## config.mk

```make
export PLATFORM = asap7
export DESIGN_NAME = count_seq_monitor
export DESIGN_NICKNAME = d
export VERILOG_FILES = /design/src/rtl/count_seq_monitor.sv
export SDC_FILE = /design/constraint.sdc
export NUM_CORES = 1
export LEC_CHECK = 0
export BUFFER_PORTS_ARGS = -buffer_cell BUFx2_ASAP7_75t_R
export CAP_MARGIN = 20
export CORE_ASPECT_RATIO = 0.5
export CORE_MARGIN = 1.2
export CORE_UTILIZATION = 55
export CORNER = BC
export CTS_BUF_LIST = BUFx16f_ASAP7_75t_R
export DETAILED_ROUTE_END_ITERATION = 12
export GPL_TIMING_DRIVEN = 0
export PLACE_DENSITY = 0.89
export SYNTH_ARGS = -nofsm -noshare
export SYNTH_HDL_FRONTEND = slang
export SYNTH_SLANG_ARGS = --single-unit
```

## constraint.sdc

```tcl
# times in ps, capacitances in fF
create_clock -name clk -period 217 [get_ports clk]
set_input_delay 32.55 -clock clk [delete_from_list [all_inputs] [get_ports clk]]
set_output_delay 32.55 -clock clk [all_outputs]
set_load 3 [all_outputs]
```

## src/rtl/count_seq_monitor.sv

```systemverilog
// Checker for the upstream 3-bit period-4 counter (0->3->5->6->0): tracks lock,
// flags illegal transitions, counts laps and drives an active-low 7-segment decode.
module count_seq_monitor #(
    parameter int LOCK_COUNT = 2,
    parameter int LAP_W      = 8
) (
    input  logic             clk,
    input  logic             reset,
    input  logic [2:0]       q_in,
    input  logic             clr,
    output logic             locked,
    output logic             err_pulse,
    output logic             err_sticky,
    output logic             lap_pulse,
    output logic [LAP_W-1:0] lap_count,
    output logic [6:0]       seg
);

    typedef enum logic [1:0] {IDLE, ACQUIRE, LOCKED} state_t;

    localparam logic [3:0] LOCK_N = 4'(LOCK_COUNT);

    state_t     state, state_nxt;
    logic [3:0] run, run_nxt;
    logic [2:0] q_prev;
    logic       legal;
    logic       err_nxt, lap_nxt;

    function automatic logic legal_step(input logic [2:0] prev, input logic [2:0] cur);
        case (prev)
            3'd0:    return cur == 3'd3;
            3'd3:    return cur == 3'd5;
            3'd5:    return cur == 3'd6;
            3'd6:    return cur == 3'd0;
            default: return 1'b0;
        endcase
    endfunction

    function automatic logic [6:0] seg_decode(input logic [2:0] code);
        case (code)
            3'd0:    return 7'h40;
            3'd3:    return 7'h30;
            3'd5:    return 7'h12;
            3'd6:    return 7'h02;
            default: return 7'h3F;
        endcase
    endfunction

    // A hold is illegal too: the successor of a code is never the code itself.
    always_comb begin
        state_nxt = state;
        run_nxt   = run;
        err_nxt   = 1'b0;
        lap_nxt   = 1'b0;
        legal     = legal_step(q_prev, q_in);
        case (state)
            IDLE: begin
                state_nxt = ACQUIRE;
                run_nxt   = 4'd0;
            end
            ACQUIRE: begin
                if (legal) begin
                    run_nxt = run + 4'd1;
                    if (run + 4'd1 == LOCK_N)
                        state_nxt = LOCKED;
                end else begin
                    run_nxt = 4'd0;
                end
            end
            LOCKED: begin
                if (legal) begin
                    lap_nxt = (q_prev == 3'd6) && (q_in == 3'd0);
                end else begin
                    err_nxt   = 1'b1;
                    state_nxt = ACQUIRE;
                    run_nxt   = 4'd0;
                end
            end
            default: begin
                state_nxt = IDLE;
                run_nxt   = 4'd0;
            end
        endcase
    end

    // clr loses to a simultaneous error set but beats a simultaneous lap increment.
    always_ff @(posedge clk or posedge reset) begin
        if (reset) begin
            state      <= IDLE;
            run        <= 4'd0;
            q_prev     <= 3'd0;
            locked     <= 1'b0;
            err_pulse  <= 1'b0;
            err_sticky <= 1'b0;
            lap_pulse  <= 1'b0;
            lap_count  <= '0;
            seg        <= 7'h40;
        end else begin
            state     <= state_nxt;
            run       <= run_nxt;
            q_prev    <= q_in;
            locked    <= (state_nxt == LOCKED);
            err_pulse <= err_nxt;
            lap_pulse <= lap_nxt;
            seg       <= seg_decode(q_in);
            if (clr)
                lap_count <= '0;
            else if (lap_nxt)
                lap_count <= lap_count + 1'b1;
            if (err_nxt)
                err_sticky <= 1'b1;
            else if (clr)
                err_sticky <= 1'b0;
        end
    end

endmodule

```

## asap7_excerpts/config.mk

```make
# Some lines of asap7/config.mk
# The design's config.mk overrides what is set with ?=.
export DONT_USE_CELLS          = *x1p*_ASAP7* *xp*_ASAP7*
export DONT_USE_CELLS          += SDF* ICG*
export IO_PLACER_H             ?= M4
export IO_PLACER_V             ?= M5
export PLACE_DENSITY ?= 0.60
export MIN_ROUTING_LAYER       ?= M2
export MIN_CLK_ROUTING_LAYER   ?= M4
export MAX_ROUTING_LAYER       ?= M7
```

## asap7_excerpts/tech.lef

```lef
# Some lines of asap7/lef/asap7_tech_1x_201209.lef
LAYER M2
  TYPE ROUTING ;
  DIRECTION HORIZONTAL ;
  WIDTH 0.018 ;
  PITCH 0.045 0.036 ;
END M2
LAYER M3
  TYPE ROUTING ;
  DIRECTION VERTICAL ;
  PITCH 0.036 ;
  WIDTH 0.018 ;
END M3
LAYER M4
  TYPE ROUTING ;
  DIRECTION HORIZONTAL ;
  PITCH 0.048 ;
  WIDTH 0.024 ;
END M4
LAYER M5
  TYPE ROUTING ;
  DIRECTION VERTICAL ;
  PITCH 0.048 ;
  WIDTH 0.024 ;
END M5
LAYER M6
  TYPE ROUTING ;
  DIRECTION HORIZONTAL ;
  PITCH 0.064 ;
  WIDTH 0.032 ;
END M6
LAYER M7
  TYPE ROUTING ;
  DIRECTION VERTICAL ;
  PITCH 0.064 ;
  WIDTH 0.032 ;
  TYPE ROUTING ;
  DIRECTION VERTICAL ;
END M7
# Some lines of asap7/lef/asap7sc7p5t_28_R_1x_220121a.lef
SITE asap7sc7p5t
  CLASS CORE ;
  SIZE 0.054 BY 0.270 ;
END asap7sc7p5t
```

## asap7_excerpts/setRC.tcl

```tcl
# Some lines of asap7/setRC.tcl
# kohm/um and fF/um, for estimates until the routed wires are extracted.
set_layer_rc -layer M2 -resistance 4.62311E-02 -capacitance 1.84542E-01
set_layer_rc -layer M3 -resistance 3.63251E-02 -capacitance 1.53955E-01
set_layer_rc -layer M4 -resistance 2.03083E-02 -capacitance 1.89434E-01
set_layer_rc -layer M5 -resistance 1.93005E-02 -capacitance 1.71593E-01
set_layer_rc -layer M6 -resistance 1.18619E-02 -capacitance 1.76146E-01
set_layer_rc -layer M7 -resistance 1.25311E-02 -capacitance 1.47030E-01
set_wire_rc -signal -resistance 3.23151E-02 -capacitance 1.73323E-01
set_wire_rc -clock -resistance 5.13971E-02 -capacitance 1.44549E-01
```

## asap7_excerpts/cells.lib

```liberty
/* Parts of the Liberty data used for synthesis and timing (excerpt, values as in the source).
   Cells: for some kinds of gate, the type with the most total area after synthesis of run 1. Some
   cells of the worst setup path after synthesis of run 1 are included. Delay tables are given for
   some arcs of that path. The other tables are samples, cut to their first index points. All files
   have the units and conditions of the first. Other cells, attributes and tables are omitted. */
/* asap7/lib/NLDM/asap7sc7p5t_INVBUF_RVT_FF_nldm_220122.lib.gz */
library (asap7sc7p5t_INVBUF_RVT_FF_nldm_211120) {
  delay_model : table_lookup;
  capacitive_load_unit (1,ff);
  leakage_power_unit : "1pW";
  time_unit : "1ps";
  voltage_unit : "1V";
  nom_temperature : 0;
  nom_voltage : 0.77;
  operating_conditions (PVT_0P77V_0C) {
    process : 1;
    temperature : 0;
    voltage : 0.77;
  }
  cell (INVx1_ASAP7_75t_R) {
    area : 0.04374;
    leakage_power () {
      value : 32.6162;
    }
    pin (Y) {
      direction : output;
      function : "!A";
    }
    pin (A) {
      direction : input;
      capacitance : 0.683716;
    }
  }
}
/* asap7/lib/NLDM/asap7sc7p5t_OA_RVT_FF_nldm_211120.lib.gz */
library (asap7sc7p5t_OA_RVT_FF_nldm_211120) {
  lu_table_template (delay_template_7x7_x1) {
    variable_1 : input_net_transition;
    variable_2 : total_output_net_capacitance;
  }
  cell (OAI21x1_ASAP7_75t_R) {
    area : 0.11664;
    pin (Y) {
      direction : output;
      function : "(!A1 * !A2) + (!B)";
      timing () {
        related_pin : "A2";
        timing_sense : negative_unate;
        timing_type : combinational;
        cell_rise (delay_template_7x7_x1) {
          index_1 ("5, 10, 20, 40, 80, 160, 320");
          index_2 ("0.72, 1.44, 2.88, 5.76, 11.52, 23.04, 46.08");
          values ( \
            "7.62249, 9.5004, 13.1941, 20.5259, 35.1274, 64.3086, 122.646", \
            "8.79694, 10.7015, 14.4116, 21.754, 36.3768, 65.5727, 123.861", \
            "10.6223, 12.7978, 16.8088, 24.1873, 38.8103, 68.0325, 126.366", \
            "13.2696, 15.9262, 20.5735, 28.794, 43.4584, 72.717, 131.206", \
            "17.2274, 20.5181, 26.2519, 36.0986, 52.9224, 82.4706, 140.835", \
            "23.354, 27.4966, 34.5892, 46.7621, 66.4664, 100.974, 160.968", \
            "32.9131, 38.2257, 47.4283, 62.7154, 87.3468, 128.026, 197.173" \
          );
        }
      }
    }
    pin (A1) {
      direction : input;
      capacitance : 1.23921;
    }
    pin (A2) {
      direction : input;
      capacitance : 1.07892;
    }
    pin (B) {
      direction : input;
      capacitance : 1.37889;
    }
  }
}
/* asap7/lib/NLDM/asap7sc7p5t_SIMPLE_RVT_FF_nldm_211120.lib.gz */
library (asap7sc7p5t_SIMPLE_RVT_FF_nldm_250407) {
  lu_table_template (delay_template_7x7) {
    variable_1 : input_net_transition;
    variable_2 : total_output_net_capacitance;
  }
  cell (AND2x2_ASAP7_75t_R) {
    area : 0.08748;
    cell_leakage_power : 91.3895;
    leakage_power () {
      value : 91.3895;
    }
    pin (Y) {
      direction : output;
      function : "(A * B)";
    }
    pin (A) {
      direction : input;
      capacitance : 0.565527;
    }
    pin (B) {
      direction : input;
      capacitance : 0.577011;
    }
  }
  cell (AND3x2_ASAP7_75t_R) {
    area : 0.10206;
    pin (Y) {
      direction : output;
      function : "(A * B * C)";
      timing () {
        related_pin : "C";
        timing_sense : positive_unate;
        timing_type : combinational;
        cell_rise (delay_template_7x7) {
          index_1 ("5, 10, 20, 40, 80, 160, 320");
          index_2 ("1.44, 2.88, 5.76, 11.52, 23.04, 46.08, 92.16");
          values ( \
            "20.8595, 23.7911, 28.6501, 37.0738, 52.7043, 83.2407, 144.086", \
            "21.5565, 24.4839, 29.3456, 37.7633, 53.3973, 83.9436, 144.774", \
            "22.8341, 25.763, 30.6164, 39.0352, 54.6688, 85.2211, 146.055", \
            "24.8464, 27.8319, 32.7705, 41.267, 56.9442, 87.4818, 148.321", \
            "27.9655, 31.0326, 36.036, 44.6269, 60.4475, 91.0697, 151.908", \
            "32.5601, 35.8158, 40.9738, 49.7267, 65.5362, 96.2103, 157.218", \
            "38.5549, 42.1204, 47.6565, 56.7682, 72.9357, 103.655, 164.643" \
          );
        }
      }
    }
    pin (A) {
      direction : input;
      capacitance : 0.654126;
    }
    pin (B) {
      direction : input;
      capacitance : 0.612335;
    }
    pin (C) {
      direction : input;
      capacitance : 0.645518;
    }
  }
  cell (XNOR2x1_ASAP7_75t_R) {
    area : 0.17496;
    cell_leakage_power : 147.466;
    leakage_power () {
      value : 147.466;
    }
    pin (Y) {
      direction : output;
      function : "(A * B) + (!A * !B)";
    }
    pin (A) {
      direction : input;
      capacitance : 1.68122;
    }
    pin (B) {
      direction : input;
      capacitance : 1.69924;
    }
  }
}
/* asap7/lib/NLDM/asap7sc7p5t_SEQ_RVT_FF_nldm_220123.lib */
library (asap7sc7p5t_SEQ_RVT_FF_nldm_220123) {
  power_lut_template (passive_power_template_7x1) {
    variable_1 : input_transition_time;
  }
  cell (DFFASRHQNx1_ASAP7_75t_R) {
    area : 0.37908;
    leakage_power () {
      value : 190.671;
    }
    pin (QN) {
      direction : output;
      function : "IQN";
    }
    pin (CLK) {
      direction : input;
      capacitance : 0.503152;
      internal_power () {
        when : "(!D * !RESETN * !SETN * !QN)";
        rise_power (passive_power_template_7x1) {
          index_1 ("5, 10");
          values ( \
            "0.3345, 0.32966" \
          );
        }
      }
    }
    pin (D) {
      direction : input;
      capacitance : 0.623429;
    }
    pin (RESETN) {
      direction : input;
      capacitance : 0.802909;
    }
    pin (SETN) {
      direction : input;
      capacitance : 1.16446;
    }
    ff (IQN,IQNN) {
      clear : "!SETN";
      clocked_on : "CLK";
      next_state : "!D";
      preset : "!RESETN";
    }
  }
}
```

Yosys cells after proc, flatten, opt, wreduce, memory -nomap -nowiden
Cells that the tools add are included.
{"block": "word_totals", "register_bits": 28, "out_inout_bits": 19}
{"block": "op_classes", "add_sub_neg": 2, "n_eq_ne": 11, "mux": 17, "reduce_logical": 6}
{"cell": "$pmux 7 s4", "n": 1}
{"cell": "$mux 8", "n": 2}
{"cell": "$eq 3x3->1 const B", "n": 4}
{"cell": "$add 8x1->8 const B", "n": 1}
{"cell": "$mux 4", "n": 2}
{"cell": "$pmux 4 s2", "n": 1}
{"cell": "$eq 3x2->1 const B", "n": 2}
{"cell": "$logic_not 3->1", "n": 2}
{"cell": "$mux 1", "n": 6}
{"cell": "$mux 2", "n": 3}
{"cell": "$pmux 2 s3", "n": 1}
{"cell": "$add 4x1->4 const B", "n": 1}
{"cell": "$eq 2x2->1 const B", "n": 2}
{"cell": "$eq 4x2->1 const B", "n": 1}
{"cell": "$pmux 1 s4", "n": 1}
{"cell": "$reduce_bool 2->1", "n": 2}
{"cell": "$eq 2x1->1 const B", "n": 1}
{"cell": "$logic_not 2->1", "n": 1}
{"cell": "$ne 2x2->1 const B", "n": 1}
{"cell": "$logic_and 1x1->1", "n": 1}

Longest topological paths before layout
Gate-level depths: netlist of run 1.
{"block": "logic_depth", "word_depth": 6, "mapped_depth": 7, "depth_no_buf": 5}

Worst setup path after synthesis of run 1
OpenSTA, ideal clock, no wires.
{"block": "synth_path", "path_kind": "register to register", "startpoint": "reg state[0]", "endpoint": "reg lap_count[3]", "arrival_time_ps": 162.8, "required_time_ps": 202.2, "slack_ps": 39.4, "stages_incl_launch_ff": 6, "n_path_buf": 0, "path_cell_list": "DFFASRHQNx1 INVx2 OR4x1 OR4x1 OAI21x1 AND3x2"}
{"block": "synth_between", "elab_chain_cells": 3}
{"item": "from (decl)", "line": "23", "source": "state_t state, state_nxt;"}
{"item": "from (signal assigned)", "line": "99", "source": "state <= state_nxt;"}
{"item": "$eq 2x2->1", "line": "56", "source": "case (state)"}
{"item": "$mux 1", "line": "56"}
{"item": "$reduce_bool 2->1 (no source line)"}
{"item": "to (signal assigned)", "line": "109", "source": "lap_count <= lap_count + 1'b1;"}
{"item": "to (decl)", "line": "15", "source": "output logic [LAP_W-1:0] lap_count,"}
No other way between the ends.
A chain may end at the register's enable or synchronous reset.

Worst setup path after layout of run 1
Same ends and word-level chain as after synthesis.

Use of the excerpt's cells after synthesis of run 1
{"cell": "DFFASRHQNx1", "n": 25, "total_area_um2": 9.477}
{"cell": "INVx1", "n": 24, "total_area_um2": 1.050}
{"cell": "AND2x2", "n": 9, "total_area_um2": 0.787}
{"cell": "XNOR2x1", "n": 4, "total_area_um2": 0.700}
{"cell": "OAI21x1", "n": 3, "total_area_um2": 0.350}
{"cell": "AND3x2", "n": 2, "total_area_um2": 0.204}
{"cell": "types not in the excerpt (24)", "n": 57, "total_area_um2": 5.919}
{"cell": "total", "n": 124, "total_area_um2": 18.487}

Cell delays on the worst setup path before layout of run 1
OpenSTA, ideal clock, no wires.
{"block": "synth_launch", "path_kind": "register to register", "launch_clock_arrival_ps": 0.0}
{"cell": "DFFASRHQNx1", "pins": "CLK -> QN", "edges": "rise -> rise", "input_slew_ps": 0.0, "fanout": 3, "output_load_fF": 3.04, "arc_delay_ps": 45.3, "t_out_ps": 45.3}
{"cell": "INVx2", "pins": "A -> Y", "edges": "rise -> fall", "input_slew_ps": 28.4, "fanout": 7, "output_load_fF": 4.63, "arc_delay_ps": 14.0, "t_out_ps": 59.3}
{"cell": "OR4x1", "pins": "B -> Y", "edges": "fall -> fall", "input_slew_ps": 17.4, "fanout": 5, "output_load_fF": 3.36, "arc_delay_ps": 35.2, "t_out_ps": 94.5}
{"cell": "OR4x1", "pins": "C -> Y", "edges": "fall -> fall", "input_slew_ps": 23.0, "fanout": 3, "output_load_fF": 3.38, "arc_delay_ps": 37.1, "t_out_ps": 131.6}
{"cell": "OAI21x1", "pins": "A2 -> Y", "edges": "fall -> rise", "input_slew_ps": 23.3, "fanout": 1, "output_load_fF": 0.65, "arc_delay_ps": 10.8, "t_out_ps": 142.4}
{"cell": "AND3x2", "pins": "C -> Y", "edges": "rise -> rise", "input_slew_ps": 14.3, "fanout": 1, "output_load_fF": 0.62, "arc_delay_ps": 20.4, "t_out_ps": 162.8}
{"block": "synth_path_end", "arrival_time_ps": 162.8, "required_time_ps": 202.2, "slack_ps": 39.4}

==> out/metrics.cfg, run 1 <==
[cells_and_area]
fill_cells = 137
layout.cells.non_filler = 204
area_growth_pct = 25.08
layout_commonest_cell = BUFx2
final_cell_mix = BUFx2, DFFASRHQNx1, TIEHIx1
drive_gt1_share_pct = 34.09
stdcell_area_sq_um = 23.12
nets = 183
diodes = 0

[timing]
max_slew.worst_pin.slew_ps = 150.0
relSlewSlack_pct = 53.14
tns_ps = 0
setup_viol = 0
setup_slack_ps = 28.53
fmax_mhz = 5306
rsz0062_at_grt = no
slew_viol_final = 0
finalClockSkew_ps = 1.838
min_period_ps = 188.5
hold_viol = 0
min_period_over_period_pct = 86.85
hold_slack_ps = 4.980

[power_and_ir_drop]
vdd_drop_max_v = 0.006531
power_leakage_nw = 11.76
powerDensity_nw_per_um2 = 15350

[setup_path]
arrival_ps = 205
cp_max_fo = 7
path_delay_family = simple AND/OR/NAND/NOR gates
path_cells = INVx2, OR4x1, OR4x1, OAI21x1, AND3x2
end_kind = register
startpoint_type = register
crit_type = register to register
critPathBufInv = 1
crit_top_cell = OR4x1
required_ps = 234
cp_slowest_cell = DFFASRHQNx1
slowest_delay_ps = 49

[floorplanning]
coreArea_sq_um = 30.82
die_y_um = 6.500
die_area_sq_um = 68.89
initial_core_util_pct = 59.98
rows = 14
die_x_um = 10.60
io_pins = 25

[grt]
grt_overflow = 0
grt_max_degree = 26
track_usage_pct = 5.707
grt_pass1_vias = 1145
grt_pass1_wl_um = 491

[flow_run]
drv_cap = 0

[placement]
place.gp.congestion = 0.5359
place_inst = 200
io_buffers = 24
place_area_sq_um = 22.10
hpwl_um = 232.1
place_ws_ps = 30.90

[synthesis]
synth-seq-area-share_pct = 51.26
syn_area_sq_um = 18.49
yosys_register_bits = 25
synth.largest_area_cell = DFFASRHQNx1
netlist.area_leader.share_pct = 51.26
ys_warn_count = 1
synth_area_leaders = DFFASRHQNx1, INVx1, AND2x2
synth_cell_type_count = 30
syn_inst = 124
avgSynthCellArea_sq_um = 0.1491

[outcome]
status = finished, final reports clean

[clocking]
cts_tree = done
cts_buffers = 3
holdBufCountCts = 0
insertion_delay_ps = 30
ctsRootBufferMaster = BUFx16f
cts_resized = 0
cts_max_level = 1
clk_pin_slew_ps = 9
cts_buffer_depth = 2
clkSinkCount = 25
cts_setup_buffers = 0

[drt]
top_layer = M5
num_vias = 1225
avgViaCountPerCell = 6.005
drc_errors = 0
ant_nets = 0
initialDrtViolationCount = 18
drtPass1Iterations = 3
wl_per_cell_um = 1.441
wl_m3_um = 146
finalWirelength_um = 294
m2_length_um = 106
wl_m4_um = 24

[hold_path]
hold_path_class = input port to register

sequential cells by signal (all words and copies together) (netlist names):
| name | flops |
|---|---|
| err_pulse | 1 |
| err_sticky | 1 |
| lap_count | 8 |
| lap_pulse | 1 |
| locked | 1 |
| q_prev | 3 |
| run | 4 |
| seg | 5 |
| state | 1 |
worst paths after layout:
kind / startpoint / endpoint / depth (start not counted) / slack (ps)
setup / recovery: state[0] / lap_count[3] / 5 / 29
max in group asynchronous: reset / seg[6] / 2 / 121
hold reg to reg: err_sticky / err_sticky / 1 / 39
min in group asynchronous: reset / run[3] / 2 / 40
setup reg to reg: state[0] / lap_count[3] / 5 / 29
hold / removal: q_in[2] / q_prev[2] / 1 / 5
cell usage after synthesis, drive strengths merged:
cell	instances
DFFASRHQN	25
XOR2	3
AND2	10
AOI21	1
OA21	4
AND5	1
NOR2	5
AO22	1
AND4	2
OR3	4
INV	26
TIEHI	1
OAI21	3
AOI22	1
AO21	4
AO221	1
XNOR2	6
OR5	2
AND3	7
NAND2	2
OR4	4
BUF	6
OAI22	2
OR2	3
metal layers:
metal	GRT usage (%)	vias to the layer above
M1	-	466
M2	11.36	670
M3	11.71	70
M4	2.001	19
M5	3.025	0
M6	0	0
M7	0	-
stage by stage:
stage               utilization (%)  total power, mW
finish                        75.02           0.3549
global route                  75.02           0.3622
CTS                           75.02           0.3550
detailed placement            71.71           0.1661
global placement              71.71           0.1654
floorplan                         -           0.1544
report_power, final:
group / leakage (nW) / switching, mW / internal, mW
Combinational: 8.07 / 0.0261 / 0.0187
Sequential: 2.68 / 0.00238 / 0.117
Clock: 1.01 / 0.0631 / 0.128
cell type report:
cell class              count  area (sq um)  share of cell area, %
plain buffers               6        0.5978                  2.585
clock buffers               3        0.9623                  4.161
clock inverters             1       0.05832                 0.2522
inverters                  26         1.166                  5.044
multi-input cells          66         7.203                  31.15
flip-flops and latches     25         9.477                  40.98
well taps                  28        0.8165                  3.531
tie cells                  25         1.094                  4.729
repair buffers             24         1.750                  7.566
kinds of logic after synthesis:
group / Yosys count / synth area share (%)
simple gates: 40 / 20.35
buf+inv: 32 / 9.543
flops: 25 / 51.26
compound gates: 17 / 10.49
xor+xnor: 9 / 8.123
other cells: 1 / 0.2366
(Power assumes the default switching activity.)
==> inputs of run 2 (changes only) <==
PLACE_DENSITY = 0.8   (was 0.89)
clock period = 200 ps   (was 217 ps; I/O delays follow)
==> run 2 against run 1 <==
Non-clock buffer count unchanged. Sequential share of layout area unchanged. Maximum frequency increased by 0.77%. Register-to-register slack got worse by 16 ps. Wire length decreased by 8.2%. Clock skew decreased by 0.41 ps. Critical path depth unchanged. Final area unchanged. Die area unchanged. Combinational power increased by 7.8%. Worst hold slack got worse by 2.3 ps.
==> out/metrics.cfg, run 2 (synthesis gave the netlist of run 1 again) <==
[outcome]
status = finished, final reports clean  ; unchanged

[timing]
min_period_ps = 187.0  ; was 188.5 ps
min_period_over_period_pct = 93.51  ; was 86.85%
relSlewSlack_pct = 53.04  ; was 53.14%
max_slew.worst_pin.slew_ps = 150.3  ; was 150.0 ps
slew_viol_final = 0  ; unchanged
hold_slack_ps = 2.677  ; was 4.980 ps
rsz0062_at_grt = no  ; unchanged
fmax_mhz = 5347  ; was 5306 MHz
setup_viol = 0  ; unchanged
tns_ps = 0  ; unchanged
hold_viol = 0  ; unchanged
finalClockSkew_ps = 1.432  ; was 1.838 ps

[power_and_ir_drop]
powerDensity_nw_per_um2 = 16550  ; was 15350 nW/um^2
vdd_drop_max_v = 0.006906  ; was 0.006531 V
power_leakage_nw = 11.76  ; unchanged

[grt]
grt_pass1_wl_um = 469  ; was 491 um
grt_overflow = 0  ; unchanged
track_usage_pct = 5.294  ; was 5.707%
grt_pass1_vias = 1117  ; was 1145
grt_max_degree = 26  ; unchanged

[hold_path]
hold_path_class = input port to register  ; unchanged

[placement]
place_inst = 200  ; unchanged
hpwl_um = 215.1  ; was 232.1 um
place.gp.congestion = 0.5806  ; was 0.5359
io_buffers = 24  ; unchanged

[setup_path]
path_cells = INVx2, OR4x1, OR4x1, OAI21x1, AND3x2  ; unchanged
r2r_slack_ps = 13  ; was 29 ps
end_kind = register  ; unchanged
slowest_delay_ps = 49  ; about the same
crit_type = register to register  ; unchanged
crit_top_cell = OR4x1  ; unchanged
cp_max_fo = 7  ; unchanged
required_ps = 216  ; was 234 ps
cp_slowest_cell = DFFASRHQNx1  ; unchanged
arrival_ps = 203  ; was 205 ps
startpoint_type = register  ; unchanged

[drt]
m2_length_um = 106  ; unchanged
ant_nets = 0  ; unchanged
num_vias = 1130  ; was 1225
wl_per_cell_um = 1.324  ; was 1.441 um
wl_m3_um = 127  ; was 146 um
initialDrtViolationCount = 34  ; was 18
drc_errors = 0  ; unchanged
avgViaCountPerCell = 5.539  ; was 6.005
drtPass1Iterations = 3  ; unchanged
wl_m4_um = 23  ; was 24 um
finalWirelength_um = 270  ; was 294 um

[floorplanning]
die_y_um = 6.500  ; unchanged
coreArea_sq_um = 30.82  ; unchanged
io_pins = 25  ; unchanged
die_area_sq_um = 68.89  ; unchanged
rows = 14  ; unchanged
initial_core_util_pct = 59.98  ; unchanged
die_x_um = 10.60  ; unchanged

[cells_and_area]
layout.cells.non_filler = 204  ; unchanged
layout_commonest_cell = BUFx2  ; unchanged
largest_reg_flops = 8  ; unchanged
drive_gt1_share_pct = 34.09  ; unchanged
reg_top3 = lap_count (8), seg (5), run (4)  ; unchanged
area_growth_pct = 25.08  ; unchanged
nets = 183  ; unchanged
final_cell_mix = BUFx2, DFFASRHQNx1, TIEHIx1  ; unchanged
diodes = 0  ; unchanged
final_util_pct = 75.02  ; unchanged
fill_cells = 172  ; was 137
largest_register = lap_count  ; unchanged

[clocking]
clkSinkCount = 25  ; unchanged
insertion_delay_ps = 30  ; about the same
ctsRootBufferMaster = BUFx16f  ; unchanged
cts_resized = 0  ; unchanged
cts_max_level = 1  ; unchanged
cts_buffers = 3  ; unchanged
cts_setup_buffers = 0  ; unchanged
cts_tree = done  ; unchanged
cts_buffer_depth = 2  ; unchanged
clk_pin_slew_ps = 9  ; about the same
holdBufCountCts = 0  ; unchanged

[flow_run]
drv_cap = 0  ; unchanged

-- run 2: cell counts in the layout (fill, tap and decap cells not counted) --
No cell type changed its count.
-- run 2: layer usage --
layer | vias up | share of wire [%] | GRT usage [%]
M1 | 466 | - | -
M5 | 0 | 4.4 | 1.638
M2 | 607 | 39 | 11.30
M3 | 42 | 47 | 10.20
M7 | - | 0 | 0
M4 | 15 | 8.5 | 2.943
M6 | 0 | 0 | 0
-- run 2: area by class of cell --
type / count / area [sq um] / share of cell area, %
Inverter: 26 / 1.166 / 5.044
Buffer: 6 / 0.5978 / 2.585
Tie cell: 25 / 1.094 / 4.729
Multi-Input combinational cell: 66 / 7.203 / 31.15
Clock inverter: 1 / 0.05832 / 0.2522
Clock buffer: 3 / 0.9623 / 4.161
Tap cell: 28 / 0.8165 / 3.531
Timing Repair Buffer: 24 / 1.750 / 7.566
Sequential cell: 25 / 9.477 / 40.98
-- run 2: path summary, 6_finish.rpt --
check / startpoint / end / cells after the start
hold / removal: q_in[2] / q_prev[2] / 1
max in group asynchronous: reset / seg[6] / 2
hold reg to reg: err_sticky / err_sticky / 1
min in group asynchronous: reset / lap_count[3] / 2
setup / recovery: state[0] / lap_count[5] / 5
setup reg to reg: state[0] / lap_count[5] / 5
-- run 2: critical path, delay by kind of cell, from the launching register on --
family / cells / cell delay [ps]
compound gates: 1 / 12
simple gates: 3 / 97
buf+inv: 1 / 15
flops: 1 / 49
-- run 2: where the power goes --
part           total [mW]  switching, mW  internal, mW
Sequential          0.129        0.00253         0.127
Combinational      0.0483         0.0280        0.0203
Clock               0.205         0.0663         0.139
Total               0.383         0.0969         0.286
-- run 2: metrics by stage --
stage | cell area, sq um | setup slack [ps] | power [mW]
final | 23.12 | 12.98 | 0.3827
after global routing | 23.12 | 8.000 | 0.3931
after CTS | 23.12 | 13.50 | 0.3852
after detailed placement | 22.10 | 13.73 | 0.1802
after global placement | 22.10 | 15.83 | 0.1794
after floorplan | 19.54 | 22.35 | 0.1676
==> inputs of run 3 (changes only) <==
GPL_TIMING_DRIVEN = not set   (was 0)
==> run 3 against run 2 <==
Register-to-register slack improved by 5 ps. Core utilization decreased by 1.1 points. Worst hold slack improved by 5.8 ps. Flip-flop and latch count unchanged. Via count increased by 6.7%. Clock-buffer cell count unchanged. Clock power about the same. Power decreased by 1.1%.
==> out/metrics.cfg, run 3 (synthesis gave the netlist of run 1 again) <==
[setup_path]
r2r_slack_ps = 18  ; was 13 ps
r2r_cells = 5  ; unchanged
cp_slowest_cell = DFFASRHQNx1  ; unchanged
required_ps = 216  ; about the same
timing.rr.end = lap_count[7]  ; was lap_count[5]
path_cells = OR3x1, OR3x1, OR5x1, XNOR2x1, AND2x2  ; was INVx2, OR4x1, OR4x1, OAI21x1, AND3x2
slowest_delay_ps = 51  ; was 49 ps
cp_max_fo = 4  ; was 7
r2r_start = lap_count[0]  ; was state[0]
crit_type = register to register  ; unchanged
end_kind = register  ; unchanged
startpoint_type = register  ; unchanged
arrival_ps = 198  ; was 203 ps
crit_top_cell = OR3x1  ; was OR4x1

[clocking]
cts_buffer_depth = 2  ; unchanged
insertion_delay_ps = 29  ; was 30 ps
cts_tree = done  ; unchanged
cts_buffers = 3  ; unchanged
cts_max_level = 1  ; unchanged
holdBufCountCts = 0  ; unchanged
ctsRootBufferMaster = BUFx16f  ; unchanged
cts_resized = 0  ; unchanged
clkSinkCount = 25  ; unchanged
cts_setup_buffers = 0  ; unchanged
clk_pin_slew_ps = 9  ; about the same

[timing]
tns_ps = 0  ; unchanged
setup_slack_ps = 18.40  ; was 12.98 ps
finalClockSkew_ps = 1.697  ; was 1.432 ps
slew_viol_final = 0  ; unchanged
hold_viol = 0  ; unchanged
relSlewSlack_pct = 76.52  ; was 53.04%
rsz0062_at_grt = no  ; unchanged
fmax_mhz = 5507  ; was 5347 MHz
setup_viol = 0  ; unchanged
max_slew.worst_pin.slew_ps = 75.14  ; was 150.3 ps
min_period_over_period_pct = 90.80  ; was 93.51%
min_period_ps = 181.6  ; was 187.0 ps

[power_and_ir_drop]
power_leakage_nw = 11.55  ; was 11.76 nW
power.total_uw = 378.3  ; was 382.7 uW
vdd_drop_max_v = 0.007472  ; was 0.006906 V
powerDensity_nw_per_um2 = 16610  ; was 16550 nW/um^2

[hold_path]
hold_end = err_sticky  ; was q_prev[2]
timing.hold.worst_path_depth = 2  ; was 1
worstHoldStart = clr  ; was q_in[2]
hold_path_class = input port to register  ; unchanged

[floorplanning]
die_y_um = 6.500  ; unchanged
coreArea_sq_um = 30.82  ; unchanged
rows = 14  ; unchanged
die_x_um = 10.60  ; unchanged
io_pins = 25  ; unchanged
initial_core_util_pct = 59.98  ; unchanged
die_area_sq_um = 68.89  ; unchanged

[cells_and_area]
final_util_pct = 73.89  ; was 75.02%
diodes = 0  ; unchanged
nets = 180  ; was 183
final_cell_mix = INVx1, DFFASRHQNx1, TIEHIx1  ; was BUFx2, DFFASRHQNx1, TIEHIx1
area_growth_pct = 23.19  ; was 25.08%
drive_gt1_share_pct = 32.37  ; was 34.09%
largest_reg_flops = 8  ; unchanged
fill_cells = 172  ; unchanged
largest_register = lap_count  ; unchanged
reg_top3 = lap_count (8), seg (5), run (4)  ; unchanged
layout.cells.non_filler = 201  ; was 204

[drt]
wl_per_cell_um = 1.453  ; was 1.324 um
avgViaCountPerCell = 6.000  ; was 5.539
drc_errors = 0  ; unchanged
num_vias = 1206  ; was 1130
initialDrtViolationCount = 11  ; was 34
drtPass1Iterations = 3  ; unchanged
finalWirelength_um = 292  ; was 270 um
ant_nets = 0  ; unchanged

[placement]
hpwl_um = 223.7  ; was 215.1 um
place.gp.congestion = 0.5628  ; was 0.5806
place_inst = 197  ; was 200
place_ws_ps = 21.07  ; was 13.73 ps
io_buffers = 24  ; unchanged

[flow_run]
drv_cap = 0  ; unchanged

[grt]
grt_max_degree = 15  ; was 26
grt_pass1_wl_um = 498  ; was 469 um
grt_overflow = 0  ; unchanged
grt_pass1_vias = 1106  ; was 1117
track_usage_pct = 5.598  ; was 5.294%

[outcome]
status = finished, final reports clean  ; unchanged

[run 3: cell types whose count changed in the layout (fill, tap and decap cells not counted), sizes merged]
cell / previous run / this run
BUF: 33 / 30
[run 3: through the flow]
step / area (sq um) / hold WS, ps
6_report: 22.77 / 8.498
5_1_grt: 22.77 / 8.479
4_1_cts: 22.77 / 8.292
3_5_place_dp: 21.77 / 38.25
3_3_place_gp: 21.77 / 37.92
2_1_floorplan: 19.54 / 20.03
[run 3: power breakdown]
| part | internal [mW] | total [mW] | switching, mW |
|---|---|---|---|
| Clock | 0.138 | 0.205 | 0.0664 |
| Sequential | 0.127 | 0.130 | 0.00265 |
| Combinational | 0.0169 | 0.0442 | 0.0273 |
| Total | 0.282 | 0.378 | 0.0963 |
[run 3: layout make-up]
class                      instances  area, sq um  area share [%]
sequential                        25        9.477           41.61
tie                               25        1.094           4.802
timing repair buffer              27        2.012           8.835
multi-input combinational         66        7.203           31.63
tap                               28       0.8165           3.585
clock inverter                     1      0.04374          0.1921
inverter                          26        1.166           5.122
clock buffer                       3       0.9623           4.225
[run 3: how the worst max path moves through the flow]
stage / from / end / slack (ps) / cells past startpoint
global route: lap_count[0] / lap_count[7] / 17 / 5
CTS: lap_count[0] / lap_count[7] / 20 / 5
floorplan: state[0] / lap_count[3] / 22 / 5
finish: lap_count[0] / lap_count[7] / 18 / 5
global placement: lap_count[0] / lap_count[7] / 21 / 5
detailed placement: lap_count[0] / lap_count[7] / 21 / 5
[run 3: routing by layer]
layer	routed length (um)	track usage, %	vias to the layer above
M4	33	3.061	17
M5	11	1.638	0
M6	0	0	0
M7	0	0	-
M2	114	12.68	654
M3	132	10.25	76
M1	-	-	459
[run 3: worst max-delay path: cells and delay by family, from the launching register on]
kind | cells | cell delay (ps)
xor gates and xnor gates | 1 | 12
DFF | 1 | 51
and+or+nand+nor | 4 | 105
